===== src/rtl/alu_multiciclo.sv =====
// Multi-cycle MIPS execution unit: single-cycle logic/add/sub/slt, iterative
// shift-add multiply and restoring divide, with an inicio/listo handshake.
module alu_multiciclo #(
   parameter int WIDTH = 32
) (
   input  logic             clk,
   input  logic             rst_n,
   input  logic             inicio,
   input  logic [3:0]       control,
   input  logic [WIDTH-1:0] a,
   input  logic [WIDTH-1:0] b,
   output logic [WIDTH-1:0] resultado,
   output logic [WIDTH-1:0] resto,
   output logic             cero,
   output logic             div_cero,
   output logic             ocupado,
   output logic             listo
);

   localparam int CNT_W = $clog2(WIDTH + 1);

   localparam logic [3:0] OP_ADD = 4'b0010;
   localparam logic [3:0] OP_SUB = 4'b0110;
   localparam logic [3:0] OP_AND = 4'b0000;
   localparam logic [3:0] OP_OR  = 4'b0001;
   localparam logic [3:0] OP_SLT = 4'b0111;
   localparam logic [3:0] OP_XOR = 4'b0101;
   localparam logic [3:0] OP_NOR = 4'b1100;
   localparam logic [3:0] OP_MUL = 4'b1000;
   localparam logic [3:0] OP_DIV = 4'b1010;

   typedef enum logic [1:0] {REPOSO, MUL, DIV, FIN} estado_t;

   estado_t          estado_q, estado_d;
   logic [CNT_W-1:0] cnt_q, cnt_d;
   logic [WIDTH:0]   acc_q, acc_d;
   logic [WIDTH-1:0] opa_q, opa_d;
   logic [WIDTH-1:0] opb_q, opb_d;
   logic [WIDTH-1:0] resultado_q, resultado_d;
   logic [WIDTH-1:0] resto_q, resto_d;
   logic             cero_q, cero_d;
   logic             div_cero_q, div_cero_d;

   logic             acepta, es_mul, es_div, b_cero, ultimo;
   logic [WIDTH:0]   mul_sum, rem_shift, rem_next;
   logic [WIDTH-1:0] quo_next, res_simple;

   function automatic logic [WIDTH-1:0] alu_simple(input logic [3:0] op,
                                                   input logic [WIDTH-1:0] x,
                                                   input logic [WIDTH-1:0] y);
      logic signed [WIDTH-1:0] xs;
      logic signed [WIDTH-1:0] ys;
      logic [WIDTH-1:0]        r;
      xs = x;
      ys = y;
      case (op)
         OP_ADD:  r = x + y;
         OP_SUB:  r = x - y;
         OP_AND:  r = x & y;
         OP_OR:   r = x | y;
         OP_SLT:  r = (xs < ys) ? WIDTH'(1) : '0;
         OP_XOR:  r = x ^ y;
         OP_NOR:  r = ~(x | y);
         default: r = '0;
      endcase
      return r;
   endfunction

   assign acepta = inicio && ((estado_q == REPOSO) || (estado_q == FIN));
   assign es_mul = (control == OP_MUL);
   assign es_div = (control == OP_DIV);
   assign b_cero = (b == '0);
   assign ultimo = (cnt_q == CNT_W'(1));

   // State register
   always_ff @(posedge clk or negedge rst_n) begin
      if (!rst_n) estado_q <= REPOSO;
      else        estado_q <= estado_d;
   end

   // Next-state logic
   always_comb begin
      estado_d = estado_q;
      case (estado_q)
         REPOSO, FIN: begin
            if (inicio) begin
               if (es_mul)                estado_d = MUL;
               else if (es_div && !b_cero) estado_d = DIV;
               else                       estado_d = FIN;
            end else begin
               estado_d = REPOSO;
            end
         end
         MUL, DIV: if (ultimo) estado_d = FIN;
         default:  estado_d = REPOSO;
      endcase
   end

   // Handshake outputs are pure functions of the state, so they can never overlap
   always_comb begin
      ocupado = (estado_q == MUL) || (estado_q == DIV);
      listo   = (estado_q == FIN);
   end

   always_comb begin
      acc_d       = acc_q;
      opa_d       = opa_q;
      opb_d       = opb_q;
      cnt_d       = cnt_q;
      resultado_d = resultado_q;
      resto_d     = resto_q;
      cero_d      = cero_q;
      div_cero_d  = div_cero_q;
      res_simple  = alu_simple(control, a, b);
      mul_sum     = acc_q + (opb_q[0] ? {1'b0, opa_q} : '0);
      // Restoring divide: opa_q holds the dividend shifting out and the quotient shifting in
      rem_shift   = {acc_q[WIDTH-1:0], opa_q[WIDTH-1]};
      if (rem_shift >= {1'b0, opb_q}) begin
         rem_next = rem_shift - {1'b0, opb_q};
         quo_next = {opa_q[WIDTH-2:0], 1'b1};
      end else begin
         rem_next = rem_shift;
         quo_next = {opa_q[WIDTH-2:0], 1'b0};
      end

      if (acepta) begin
         if (es_mul || (es_div && !b_cero)) begin
            acc_d = '0;
            opa_d = a;
            opb_d = b;
            cnt_d = CNT_W'(WIDTH);
         end else if (es_div) begin
            resultado_d = '1;
            resto_d     = a;
            cero_d      = 1'b0;
            div_cero_d  = 1'b1;
         end else begin
            resultado_d = res_simple;
            resto_d     = '0;
            cero_d      = (res_simple == '0);
            div_cero_d  = 1'b0;
         end
      end else if (estado_q == MUL) begin
         acc_d = mul_sum;
         opa_d = opa_q << 1;
         opb_d = opb_q >> 1;
         cnt_d = cnt_q - CNT_W'(1);
         if (ultimo) begin
            resultado_d = mul_sum[WIDTH-1:0];
            resto_d     = '0;
            cero_d      = (mul_sum[WIDTH-1:0] == '0);
            div_cero_d  = 1'b0;
         end
      end else if (estado_q == DIV) begin
         acc_d = rem_next;
         opa_d = quo_next;
         cnt_d = cnt_q - CNT_W'(1);
         if (ultimo) begin
            resultado_d = quo_next;
            resto_d     = rem_next[WIDTH-1:0];
            cero_d      = (quo_next == '0);
            div_cero_d  = 1'b0;
         end
      end
   end

   always_ff @(posedge clk or negedge rst_n) begin
      if (!rst_n) begin
         cnt_q       <= '0;
         resultado_q <= '0;
         resto_q     <= '0;
         cero_q      <= 1'b0;
         div_cero_q  <= 1'b0;
      end else begin
         cnt_q       <= cnt_d;
         resultado_q <= resultado_d;
         resto_q     <= resto_d;
         cero_q      <= cero_d;
         div_cero_q  <= div_cero_d;
      end
   end

   // Iteration datapath is only meaningful after a load, so it carries no reset
   always_ff @(posedge clk) begin
      acc_q <= acc_d;
      opa_q <= opa_d;
      opb_q <= opb_d;
   end

   assign resultado = resultado_q;
   assign resto     = resto_q;
   assign cero      = cero_q;
   assign div_cero  = div_cero_q;

endmodule


===== config.mk =====
export PLATFORM = asap7
export DESIGN_NAME = alu_multiciclo
export DESIGN_NICKNAME = d
export VERILOG_FILES = /design/src/rtl/alu_multiciclo.sv
export SDC_FILE = /design/constraint.sdc
export NUM_CORES = 1
export LEC_CHECK = 0
export BUFFER_PORTS_ARGS = -buffer_cell BUFx2_ASAP7_75t_R
export CORE_MARGIN = 2.5
export CORE_UTILIZATION = 30
export CORNER = BC
export CTS_BUF_LIST = BUFx16f_ASAP7_75t_R
export CTS_CLUSTER_DIAMETER = 25
export DETAILED_ROUTE_END_ITERATION = 8
export HOLD_SLACK_MARGIN = 2.0
export PLACE_DENSITY_LB_ADDON = 0.3
export SLEW_MARGIN = 20
export SYNTH_ARGS = -nofsm -noshare
export SYNTH_HDL_FRONTEND = slang
export SYNTH_SLANG_ARGS = --single-unit

===== constraint.sdc =====
# times in ps, capacitances in fF
create_clock -name clk -period 630 [get_ports clk]
set_clock_uncertainty 10 [all_clocks]
set_input_delay 63 -clock clk [delete_from_list [all_inputs] [get_ports clk]]
set_output_delay 63 -clock clk [all_outputs]
set_load 1 [all_outputs]

==> results of run 1 <==
placed cells by master, fill, tap and decap left out, types with 25 or more instances in the layout:
| cell | synthesis | routed |
|---|---|---|
| OA211x2_ASAP7_75t_R | 130 | 130 |
| MAJx2_ASAP7_75t_R | 90 | 90 |
| INVx1_ASAP7_75t_R | 243 | 247 |
| AND2x2_ASAP7_75t_R | 194 | 194 |
| XOR2x2_ASAP7_75t_R | 64 | 64 |
| OA22x2_ASAP7_75t_R | 25 | 25 |
| OAI21x1_ASAP7_75t_R | 40 | 40 |
| AO221x1_ASAP7_75t_R | 56 | 56 |
| TIEHIx1_ASAP7_75t_R | 1 | 74 |
| BUFx2_ASAP7_75t_R | 229 | 138 |
| AND4x1_ASAP7_75t_R | 51 | 51 |
| AO21x1_ASAP7_75t_R | 261 | 261 |
| OR3x1_ASAP7_75t_R | 67 | 67 |
| NOR2x1_ASAP7_75t_R | 104 | 104 |
| DFFHQNx1_ASAP7_75t_R | 96 | 95 |
| XNOR2x2_ASAP7_75t_R | 152 | 152 |
| NAND2x1_ASAP7_75t_R | 112 | 111 |
| AND3x1_ASAP7_75t_R | 106 | 106 |
| OA21x2_ASAP7_75t_R | 121 | 121 |
| OR2x2_ASAP7_75t_R | 82 | 82 |
| AOI21x1_ASAP7_75t_R | 121 | 121 |
| DFFASRHQNx1_ASAP7_75t_R | 74 | 74 |
| OR4x1_ASAP7_75t_R | 27 | 27 |
| AO32x1_ASAP7_75t_R | 53 | 53 |
power by group through the flow:
stage               Sequential [uW]  Clock [uW]  Combinational, uW
floorplan                       923           0               4090
detailed placement             1220           0               4360
global placement               1220           0               4370
global route                   1230         480               4560
finish                         1210         463               4410
CTS                            1210         466               4370
cell type report:
class | count | share of cell area, %
repair buffers | 159 | 3.72
multi-input cells | 2025 | 69.9
clock buffers | 17 | 1.67
well taps | 296 | 2.64
clock inverters | 15 | 0.630
flip-flops and latches | 170 | 17.2
tie cells | 74 | 0.991
inverters | 243 | 3.26
how the worst min path moves through the flow:
stage / startpoint / to / cells past startpoint
floorplan: resultado[25]$_DFFE_PN0P_ / resultado[25]$_DFFE_PN0P_ / 1
global placement: resultado[5]$_DFFE_PN0P_ / resultado[5]$_DFFE_PN0P_ / 1
detailed placement: resultado[25]$_DFFE_PN0P_ / resultado[25]$_DFFE_PN0P_ / 1
CTS: rst_n / resultado[21]$_DFFE_PN0P_ / 1
global route: rst_n / resultado[21]$_DFFE_PN0P_ / 1
finish: rst_n / resultado[24]$_DFFE_PN0P_ / 1
critical path: cells and delay by family, from the launching register on:
kind	cells	cell delay [ps]
AOI/OAI and AO/OA	5	115
xor gates and xnor gates	1	22
adders and majority gates	2	46
buffers and inverters	1	64
DFF	1	74
and+or+nand+nor	5	127
logic make-up after synthesis:
logic type,Yosys count,share of synthesized area (%)
compound gates,933,34.8
xor+xnor,216,11.1
fa+ha+maj,94,4.03
buf+inv,489,9.28
flops,170,17.9
other cells,1,0.0140
simple gates,782,22.9
cell usage after synthesis (all sizes together):
library cell and n:
AO21 262, BUF 246, INV 243, AND2 194, XNOR2 152, OA211 130
AOI21 121, OA21 121, NAND2 112, AND3 106, NOR2 104, DFFHQN 96
MAJ 90, OR2 82, DFFASRHQN 74, OR3 67, XOR2 64, AO221 56
AO32 53, AND4 51, OAI21 40, OR4 27, OA22 25, AO22 21
AOI211 21, AND5 20, OAI22 18, AO31 15, AOI22 14, NAND3 8
OA31 8, AO211 7, AOI221 6, OR5 6, AO222 5, NOR3 5
FA 4, OA221 4, OA222 4, OA33 2, TIEHI 1
registers in the layout, indices dropped and copies added (netlist names):
register	cells
acc_q	32
opa_q	32
opb_q	32
resto	32
resultado	32
cnt_q	6
estado_q	2
cero	1
div_cero	1
per-layer routing:
metal	vias up	GRT usage [%]	part of all wire (%)	wire (um)
M5	4	1.55	2.3	239
M3	1758	17.4	48	5070
M4	168	2.67	11	1130
M6	0	0	0.038	4
M7	-	0	0	0
M1	9477	-	-	-
M2	15400	20.7	39	4170
through the flow:
| stage | utilization (%) | hold WS [ps] | total power [uW] |
|---|---|---|---|
| after CTS | 31.8 | 6.43 | 6040 |
| after floorplan | - | 27.2 | 5010 |
| after detailed placement | 31.0 | 29.7 | 5580 |
| after global routing | 31.8 | 12.9 | 6260 |
| final | 31.8 | 14.7 | 6080 |
| after global placement | 31.0 | 29.6 | 5580 |
==> summary.md, run 1 <==
Setup violations remaining at the end of the flow were counted as 0. At the placement stage, the worst setup path has a slack of 152 ps. Using the TritonRoute via totals, the vias-per-cell ratio works out to 8.94.

For the instance count after placement with tap cells included, the log shows 2,965. For the number of hold buffers added after cts, the log shows 0. Buffers placed on the I/O ports in this run total 138.

The number of antenna diodes was 0. The number of clock sinks came out at 170. The core footprint was 1030 um^2; the initial standard-cell utilization of the core was 30.5%. In this run switching power makes up 45.0% of total power.

The critical path ends at resto[28]$_DFFE_PN0P_. The register-to-register path setup slack was 141 ps; the overall overflow remaining after global route was 0. Entering global routing, the biggest net connects 66 pins. The per-instance average area after synthesis came out at 0.117 um^2.

Per report_power, the clock group accounts for 7.6% of the total. The count of nets left with antenna violations once routing finished came out at 0. The worst register-to-register path ends at resto[28]$_DFFE_PN0P_.

The critical path in this run is classified as reg2reg. Average routed wire per standard cell: 3.54 um. The worst hold path belongs to the class in2async. The tools report the sequential cell fraction of total power as 19.9%.

The run gives 17 as the CTS buffer count. The logs give 0 for the total of max-cap violations and 319 um^2 for the placement-stage cell area. Derived from the worst setup path, the maximum achievable clock frequency is 2050 MHz.

Counting the fill cells in the layout gives 5,116. The tools report the number of core rows as 118. The final design area excluding fillers was 327 um^2; the leakage power total was 0.206 uW. In the post-synthesis netlist, the biggest area contributors are DFFASRHQNx1_ASAP7_75t_R (8.9%), DFFHQNx1_ASAP7_75t_R (8.9%), XNOR2x2_ASAP7_75t_R (7.8%), AO21x1_ASAP7_75t_R (7.3%), AND2x2_ASAP7_75t_R (5.4%). Cell area after synthesis: 313 um^2.

For the hold violation total from the final report, the log shows 0. The floorplan step set the die width to 37.3 um. Sequential elements use 17.9% of the synthesized area. The largest incremental delay on the critical path came out at 74 ps. The H-tree generated during clock tree synthesis spans 4 levels.

The critical path starts at opb_q[0]$_DFFE_PP_. The tools report the worst setup slack after layout as 141 ps. The arrival time of the worst setup path is 514 ps.

For the reported net switching power, the log shows 2740 uW. TritonCTS built the clock tree. Post-CTS repair changed the size of 0 cells. The worst max-slew margin expressed relative to the limit is 23.0%. The sum of routed wire length over all layers came out at 10,600 um. Summing all flip-flop and latch instances after layout gives 56.1 um^2.

Largest buffer count on any clock path: 2. Before antenna repair, the detailed router went through 4 iterations. The number of pins with negative max-slew slack in the final report was 0; the number of non-filler instances in the completed layout was 2,999. The worst setup path is captured at a flip-flop. The transition at the pin with the smallest max-transition slack was 246 ps; the minimum period implied by the final worst setup slack was 489 ps.

After layout, the worst path uses 77.6% of the clock period. The total die area is 1390 um^2, and the count of yosys warnings during synthesis is 1. The number of DRC violations after detailed routing came out at 0. From bottom edge to top edge, the die measures 37.3 um.

Relative to the synthesized area, the layout overhead comes to 4.17%. Buffers added to address setup during post-CTS repair amount to 0. The first global-routing pass estimated 14,900 um of wire. The multi-input combinational cells in the finished layout cover a total of 228 um^2. The run finished with clean final reports. The synthesized instance count is 2,685, and the internal power contribution is 3340 uW. The worst register-to-register path begins at opb_q[0]$_DFFE_PP_. In this run, the number of DRC markers left after iteration 0 of detailed routing was 769.

Walking the worst path, the cells encountered are INVx1, AND2x2, FAx1, MAJx2, OA211x2, AOI211x1, NOR3x1, OA31x2, OR3x1, OR4x1, AND4x1, XNOR2x2, AO221x1, OA21x2. Cells with a size suffix above 1 make up 40.5% of the layout. The maximum fanout along the worst path was 22; the via count was 26,800.

The worst endpoint required time was 655 ps. The power density of the placed cells works out to 18,600 nW/um^2. Across every metal layer, demand over resource in global routing totals 8.73%.

Across the VDD grid, the largest voltage drop is 6.49 mV. Measured in cells, the most critical reg-to-reg path has a length of 14. Via count of the first global-routing pass: 22,300.

At the end of routability-driven placement, the weighted congestion stood at 0.622. The kind of start point of the critical path was a flip-flop. The flop and latch count out of synthesis was 170; the combinational fraction of design power was 72.5%.

The biggest area contributor in the post-synthesis netlist is DFFASRHQNx1_ASAP7_75t_R. The cell at the root of the clock tree is BUFx16f_ASAP7_75t_R. The area share of the largest cell type after synthesis is 8.95%.

Master of the slowest instance on the critical path: DFFHQNx2_ASAP7_75t_R. The final sum of negative setup slack was 0 ps; the half-perimeter wire length after placement was 8360 um. Setup repair after global routing left no endpoint under its margin.

The clock latency at the later pin of the worst-skew pair is 56 ps, and the clock-pin slew reported for the worst setup and hold paths after clock tree synthesis is 11 ps. The final layout contains 2,765 nets. 139 I/O pins were placed. The tools report the count of unique library cells instantiated by Yosys as 46.
No activity file was read; power rests on OpenSTA's default activity.
==> run 2: changes to the inputs <==
==> constraint.sdc (replaced) <==
# times in ps, capacitances in fF
create_clock -name clk -period 420 [get_ports clk]
set_clock_uncertainty 10 [all_clocks]
set_input_delay 42 -clock clk [delete_from_list [all_inputs] [get_ports clk]]
set_output_delay 42 -clock clk [all_outputs]
set_load 1 [all_outputs]
==> summary.md, run 2 (synthesis results as in run 1) <==
The top cell types in the final layout, fill and taps aside, are AO21x1_ASAP7_75t_R (261), INVx1_ASAP7_75t_R (243), AND2x2_ASAP7_75t_R (194), XNOR2x2_ASAP7_75t_R (152), BUFx2_ASAP7_75t_R (139). The CTS buffer count came out at 17. The run finished with clean final reports. Endpoint type of the worst setup path: a flip-flop.

The number of setup buffers added after CTS is 0. For the number of pins with negative max-slew slack in the final report, the log shows 0. Measured against its own limit, the worst slew margin works out to 36.4%.

After floorplanning, the core was divided into 118 placement rows. For the total die area, the log shows 1390 um^2. The routed via count divided by cell count is 8.75, and the x dimension of the die is 37.3 um. In this run, the number of DRC markers left after iteration 0 of detailed routing was 659. The first global-routing pass estimated 15,100 um of wire. Source of the critical timing path: opb_q[0]$_DFFE_PP_.

TritonCTS built the clock tree. The tools report the initial standard-cell utilization of the core as 30.5%. Summed over all layers, the global routing overflow is 0.

The worst path in the final design needs a cycle of 413 ps, including I/O delays and setup. For this run, design rule violations remaining after detail routing come to 0. Across the VDD grid, the largest voltage drop is 10.7 mV.

The repair_antennas step left the layout with diodes totalling 0. The H-tree was split into 4 levels. For the count of final setup violators, the log shows 0. Leaving out fill and tap cells, the most frequent cell in the layout is AO21x1_ASAP7_75t_R. The final design area excluding fillers was 338 um^2; the core footprint was 1030 um^2.

Summed over all cells, the static leakage comes to 0.215 uW. The top-level port count was 139. The tools report the cell at the root of the clock tree as BUFx16f_ASAP7_75t_R. The logs give 330 um^2 for the placement-stage cell area and 0 ps for the final sum of negative setup slack. The class of the tightest hold or removal check was in2async.

The height of the die works out to 37.3 um. The setup path with the least slack is of type reg2reg. The run gives 7 ps as the register-to-register path setup slack. The first detailed-routing pass took 5 iterations. Relative to the synthesized area, the layout overhead comes to 7.82%.

For the sum of routed wire length over all layers, the log shows 10,800 um. The transition at the pin with the smallest max-transition slack is 204 ps, and the post-route antenna net violation count is 0. The longest clock path from root to sink contains 2 buffers. The maximum number of pins on one net before global-route repair is 70, and the number of clock sinks is 170. STA classifies the critical path startpoint as a flip-flop. STA puts the critical path data required time at 446 ps.

At the end of routability-driven placement, the weighted congestion stood at 0.634. The run gives 22,700 as the via count of the first global-routing pass. The run gives 0 as the hold violation total from the final report. Setup repair after global routing left no endpoint under its margin. Clock-pin slew was measured on the worst setup and hold paths at 13 ps. The share of post-route cells with drive strength above 1 was 43.3%; the clock latency at the later pin of the worst-skew pair was 55 ps. Derived from the worst setup path, the maximum achievable clock frequency is 2420 MHz.

The total of max-cap violations was 0; the maximum fanout along the worst path was 15. Port buffering added 138 buffers. The worst reg2reg path startpoint was opb_q[0]$_DFFE_PP_.

After detailed routing, the average wire length per cell comes to 3.47 um. The arrival time of the worst setup path is 440 ps. Detailed placement finished with a half-perimeter wire length of 8770 um.

For this run, the post-layout net count is 2,886. The power density of the placed cells is 27,800 nW/um^2, and the fraction of the cycle the final worst path needs is 98.4%. The via count is 27,300. Global routing used 8.90% of the available tracks across all layers.
## run 2: cell count changes in the layout (fill, tap and decap cells not counted), moves of 2 or more
cell                      previous run  this run
OR3x2_ASAP7_75t_R                    0         2
INVx3_ASAP7_75t_R                    0         2
CKINVDCx6p67_ASAP7_75t_R             0         2
INVx1_ASAP7_75t_R                  247       243
OR3x1_ASAP7_75t_R                   67        65
BUFx6f_ASAP7_75t_R                   2        11
BUFx3_ASAP7_75t_R                   18       130
CKINVDCx5p33_ASAP7_75t_R             4         2
## run 2: final cells by class
cell class	count	area, um^2
inverters	243	10.6
well taps	296	8.63
clock inverters	14	2.17
tie cells	74	3.24
fillers	5126	689
flip-flops and latches	170	56.1
repair buffers	280	23.1
multi-input cells	2025	228
clock buffers	18	5.77
## run 2: what timing repair did
action,in CTS,in global routing
resized for setup,0,1
endpoints found under the setup margin,0,1
endpoints found under the hold margin,2,0
hold buffers,1,0
## run 2: worst paths after layout
kind	end	cells past startpoint
setup / recovery	cero$_DFFE_PN0P_	14
hold / removal	resultado[22]$_DFFE_PN0P_	2
setup reg to reg	cero$_DFFE_PN0P_	14
hold reg to reg	resultado[25]$_DFFE_PN0P_	1
max in group asynchronous	resultado[14]$_DFFE_PN0P_	3
min in group clk	opb_q[31]$_SDFFCE_PN0P_	3
## run 2: per-layer routing
layer / GRT usage, % / up-vias / wire length [um]
M2: 20.6 / 15600 / 4150
M7: 0 / - / 3
M6: 0 / 2 / 4
M4: 2.95 / 163 / 1180
M1: - / 9719 / -
M3: 17.9 / 1830 / 5190
M5: 1.64 / 8 / 283
## run 2: worst max-delay path, cell delays in order, from the launching register on
cell and delay, ps:
DFFHQNx2_ASAP7_75t_R 48, BUFx6f_ASAP7_75t_R 20, BUFx6f_ASAP7_75t_R 23, NOR2x1_ASAP7_75t_R 13, XNOR2x2_ASAP7_75t_R 28, AO32x1_ASAP7_75t_R 31, AND4x1_ASAP7_75t_R 17, AO221x1_ASAP7_75t_R 28
OR2x2_ASAP7_75t_R 25, XNOR2x2_ASAP7_75t_R 22, AND5x1_ASAP7_75t_R 29, AND5x1_ASAP7_75t_R 28, AND5x1_ASAP7_75t_R 31, OA22x2_ASAP7_75t_R 18, AO21x2_ASAP7_75t_R 12
## run 2: metrics by stage
stage                     std cells  setup slack [ps]  util, %  hold slack [ps]  total power [uW]
after floorplan                2758             0.547        -             15.1              7550
after global placement         3087              15.4     32.1             29.1              8610
after detailed placement       3087              13.5     32.1             29.3              8600
after CTS                      3120              5.39     32.9             8.05              9340
after global routing           3120             0.106     32.9             6.33              9660
final                          3120              6.62     32.9             5.53              9380
## run 2: report_power, final
group,internal [uW],leakage [uW],switching [uW]
combinational,3580,0.185,3470
sequential,1200,0.0230,399
clock,416,0.00689,313
==> run 3: changes to the inputs <==
--- a/config.mk
+++ b/config.mk
@@ -6,13 +6,16 @@
 export NUM_CORES = 1
 export LEC_CHECK = 0
 export BUFFER_PORTS_ARGS = -buffer_cell BUFx2_ASAP7_75t_R
+export CELL_PAD_IN_SITES_DETAIL_PLACEMENT = 1
+export CELL_PAD_IN_SITES_GLOBAL_PLACEMENT = 2
 export CORE_MARGIN = 2.5
 export CORE_UTILIZATION = 30
 export CORNER = BC
 export CTS_BUF_LIST = BUFx16f_ASAP7_75t_R
 export CTS_CLUSTER_DIAMETER = 25
+export CTS_CLUSTER_SIZE = 30
 export DETAILED_ROUTE_END_ITERATION = 8
-export HOLD_SLACK_MARGIN = 2.0
+export HOLD_SLACK_MARGIN = 8.0
 export PLACE_DENSITY_LB_ADDON = 0.3
 export SLEW_MARGIN = 20
 export SYNTH_ARGS = -nofsm -noshare
==> summary.md, run 3 (synthesis results as in run 1) <==
For the M3 routing resource usage after global routing, the log shows 20.8%. The tools report the final sum of negative setup slack as 0 ps. The final weighted congestion in routability-driven placement is 0.605.

The net count of the finished layout is 2,914. The first-pass iteration count of the detailed router was 6; the final design area excluding fillers was 341 um^2. The logs give 8.89 mV for the largest voltage drop on the vdd net and 439 ps for the arrival time of the worst setup path. The tools report the source of the critical timing path as opb_q[0]$_DFFE_PP_. In the routed design, unresolved DRC markers number 0. Across every metal layer, demand over resource in global routing totals 9.86%.

The cell sitting at the root of the clock tree is a BUFx16f_ASAP7_75t_R. In this run the standard cell core region covers 1030 um^2. The smallest hold slack was 17.2 ps; the register area was 56.1 um^2.

The run finished with clean final reports. The die is 37.3 um wide. The later pin in the worst-skew pair is clocked with a latency of 57 ps.

In this run the static leakage power is 0.218 uW. Leaving out fill and tap cells, the most frequent cell in the layout is AO21x1_ASAP7_75t_R. The clock tree synthesis step divided the H-tree into 4 levels. For the total die area, the log shows 1390 um^2. The startpoint identified for the worst register-to-register timing path is opb_q[0]$_DFFE_PP_. The run gives 118 as the number of core rows. Setup slack on the worst reg-to-reg path comes out at 6 ps. Upper clock frequency limit: 2410 MHz.

Kind of start point of the critical path: a flip-flop. The post-route netlist has 44.0% of its cells at a drive strength greater than 1. For the sum of routed wire length over all layers, the log shows 12,000 um. For the finished layout, the period the worst path requires is 414 ps. The count of final setup violators is 0, and the maximum fanout along the worst path is 5. The number of pins with negative max-slew slack in the final report is 0.

The run gives 6,049 as the fill cell total of the finished layout. Setup repair after global routing could not meet its margin everywhere. For this run, global-route usage on M4 was measured as 3.01%.

M2 is the most crowded layer. In this run the worst hold path is classified as in2reg. The clock-pin slew reported for the worst setup and hold paths after clock tree synthesis works out to 12 ps.

In the layout the commonest cells are AO21x1_ASAP7_75t_R (261), INVx1_ASAP7_75t_R (245), AND2x2_ASAP7_75t_R (194), XNOR2x2_ASAP7_75t_R (152), BUFx2_ASAP7_75t_R (147). The transition at the pin with the smallest max-transition slack was 152 ps; the half-perimeter wire length after placement was 9720 um. The logs give 0 for the number of antenna diodes and 30.5% for the initial standard-cell utilization of the core. Buffers inserted during clock tree synthesis total 17. By startpoint and endpoint, the worst setup path is classified as reg2reg. Dividing total power by cell area gives a power density of 28,100 nW/um^2. The die is 37.3 um tall. After global routing the overflow that remains totals 0. TritonCTS built the clock tree. In the final layout, the multi-input gates occupy 229 um^2. The run gives 22.1% as the M2 layer usage reported by global route.

The worst pin sits at a relative slew slack of 52.5%. The routed layout has 27,900 vias. The hold violation total from the final report is 0, and the number of buffers inserted by port buffering is 138. For the number of DRC markers in iteration 0, the log shows 597. In this run the worst setup path terminates at cero$_DFFE_PN0P_. The worst register-to-register path ends at cero$_DFFE_PN0P_.

During I/O placement, the number of pins put on the boundary was 139. The synthesis-to-layout area growth came out at 8.82%. The first global-routing pass estimated 16,600 um of wire. Dividing the detail-routed wire length by the instance count gives 3.81 um. The clock passes through at most 2 buffers.

Worst hold path stage count: 3. The count of nets left with antenna violations once routing finished came out at 0. The design draws 9570 uW. The total of max-cap violations was 0. The run gives 331 um^2 as the placement-stage cell area. STA classifies the critical path endpoint as a flip-flop. The tree built by TritonCTS fans out to 170 sinks. The worst register-to-register path has a depth of 14. The routed via count divided by cell count was 8.87; the via count of the first global-routing pass was 24,400. The logs give 445 ps for the worst endpoint required time and 66 for the maximum number of pins on one net before global-route repair.

The fraction of the cycle the final worst path needs works out to 98.7%.
## run 3: layout make-up
type	count	area share, %
clock buffers	18	1.69
clock inverters	14	0.483
inverters	243	3.12
multi-input cells	2025	67.1
flip-flops and latches	170	16.4
well taps	296	2.53
tie cells	74	0.949
repair buffers	308	7.72
## run 3: where the power goes
| part | switching [uW] | internal, uW |
|---|---|---|
| Combinational | 3560 | 3660 |
| Clock | 310 | 413 |
| Sequential | 427 | 1200 |
## run 3: how the worst min path moves through the flow
stage	start	endpoint	slack (ps)
after floorplan	rst_n	cero$_DFFE_PN0P_	15
after global placement	resultado[25]$_DFFE_PN0P_	resultado[25]$_DFFE_PN0P_	29
after detailed placement	resultado[25]$_DFFE_PN0P_	resultado[25]$_DFFE_PN0P_	30
after CTS	a[0]	resto[0]$_DFFE_PN0P_	8
after global routing	a[0]	resto[0]$_DFFE_PN0P_	11
final	a[0]	resto[0]$_DFFE_PN0P_	17
## run 3: routing by layer
| layer | wire length [um] | share of wire (%) | up-vias |
|---|---|---|---|
| M7 | 0 | 0 | - |
| M6 | 0 | 0 | 0 |
| M5 | 274 | 2.3 | 0 |
| M4 | 1100 | 9.2 | 153 |
| M3 | 5990 | 50 | 1603 |
| M2 | 4630 | 39 | 16400 |
| M1 | - | - | 9774 |
## run 3: per-stage QoR
| stage | std cells | worst slack, ps | util, % |
|---|---|---|---|
| global route | 3148 | -3.73 | 33.2 |
| floorplan | 2758 | 0.547 | - |
| finish | 3148 | 5.63 | 33.2 |
| CTS | 3131 | 1.18 | 33.0 |
| global placement | 3090 | 9.33 | 32.2 |
| detailed placement | 3090 | 3.24 | 32.2 |
## run 3: repair_timing
action | CTS | global route
setup buffers | 0 | 16
endpoints found under the setup margin | 1 | 10
endpoints found under the hold margin | 30 | 0
pin swaps | 0 | 8
cloned | 0 | 1
gates resized for setup | 1 | 11
hold buffers | 9 | 0
## run 3: worst max-delay path: stages (launching register included)
cell	delay, ps
DFFHQNx2_ASAP7_75t_R	53
BUFx3_ASAP7_75t_R	21
OR2x2_ASAP7_75t_R	18
FAx1_ASAP7_75t_R	30
OA21x2_ASAP7_75t_R	25
AO32x1_ASAP7_75t_R	23
NOR2x1_ASAP7_75t_R	10
XNOR2x2_ASAP7_75t_R	24
AND5x1_ASAP7_75t_R	29
AND5x1_ASAP7_75t_R	32
AND5x1_ASAP7_75t_R	30
AND5x1_ASAP7_75t_R	28
AND5x1_ASAP7_75t_R	31
OA22x2_ASAP7_75t_R	18
AO21x2_ASAP7_75t_R	12
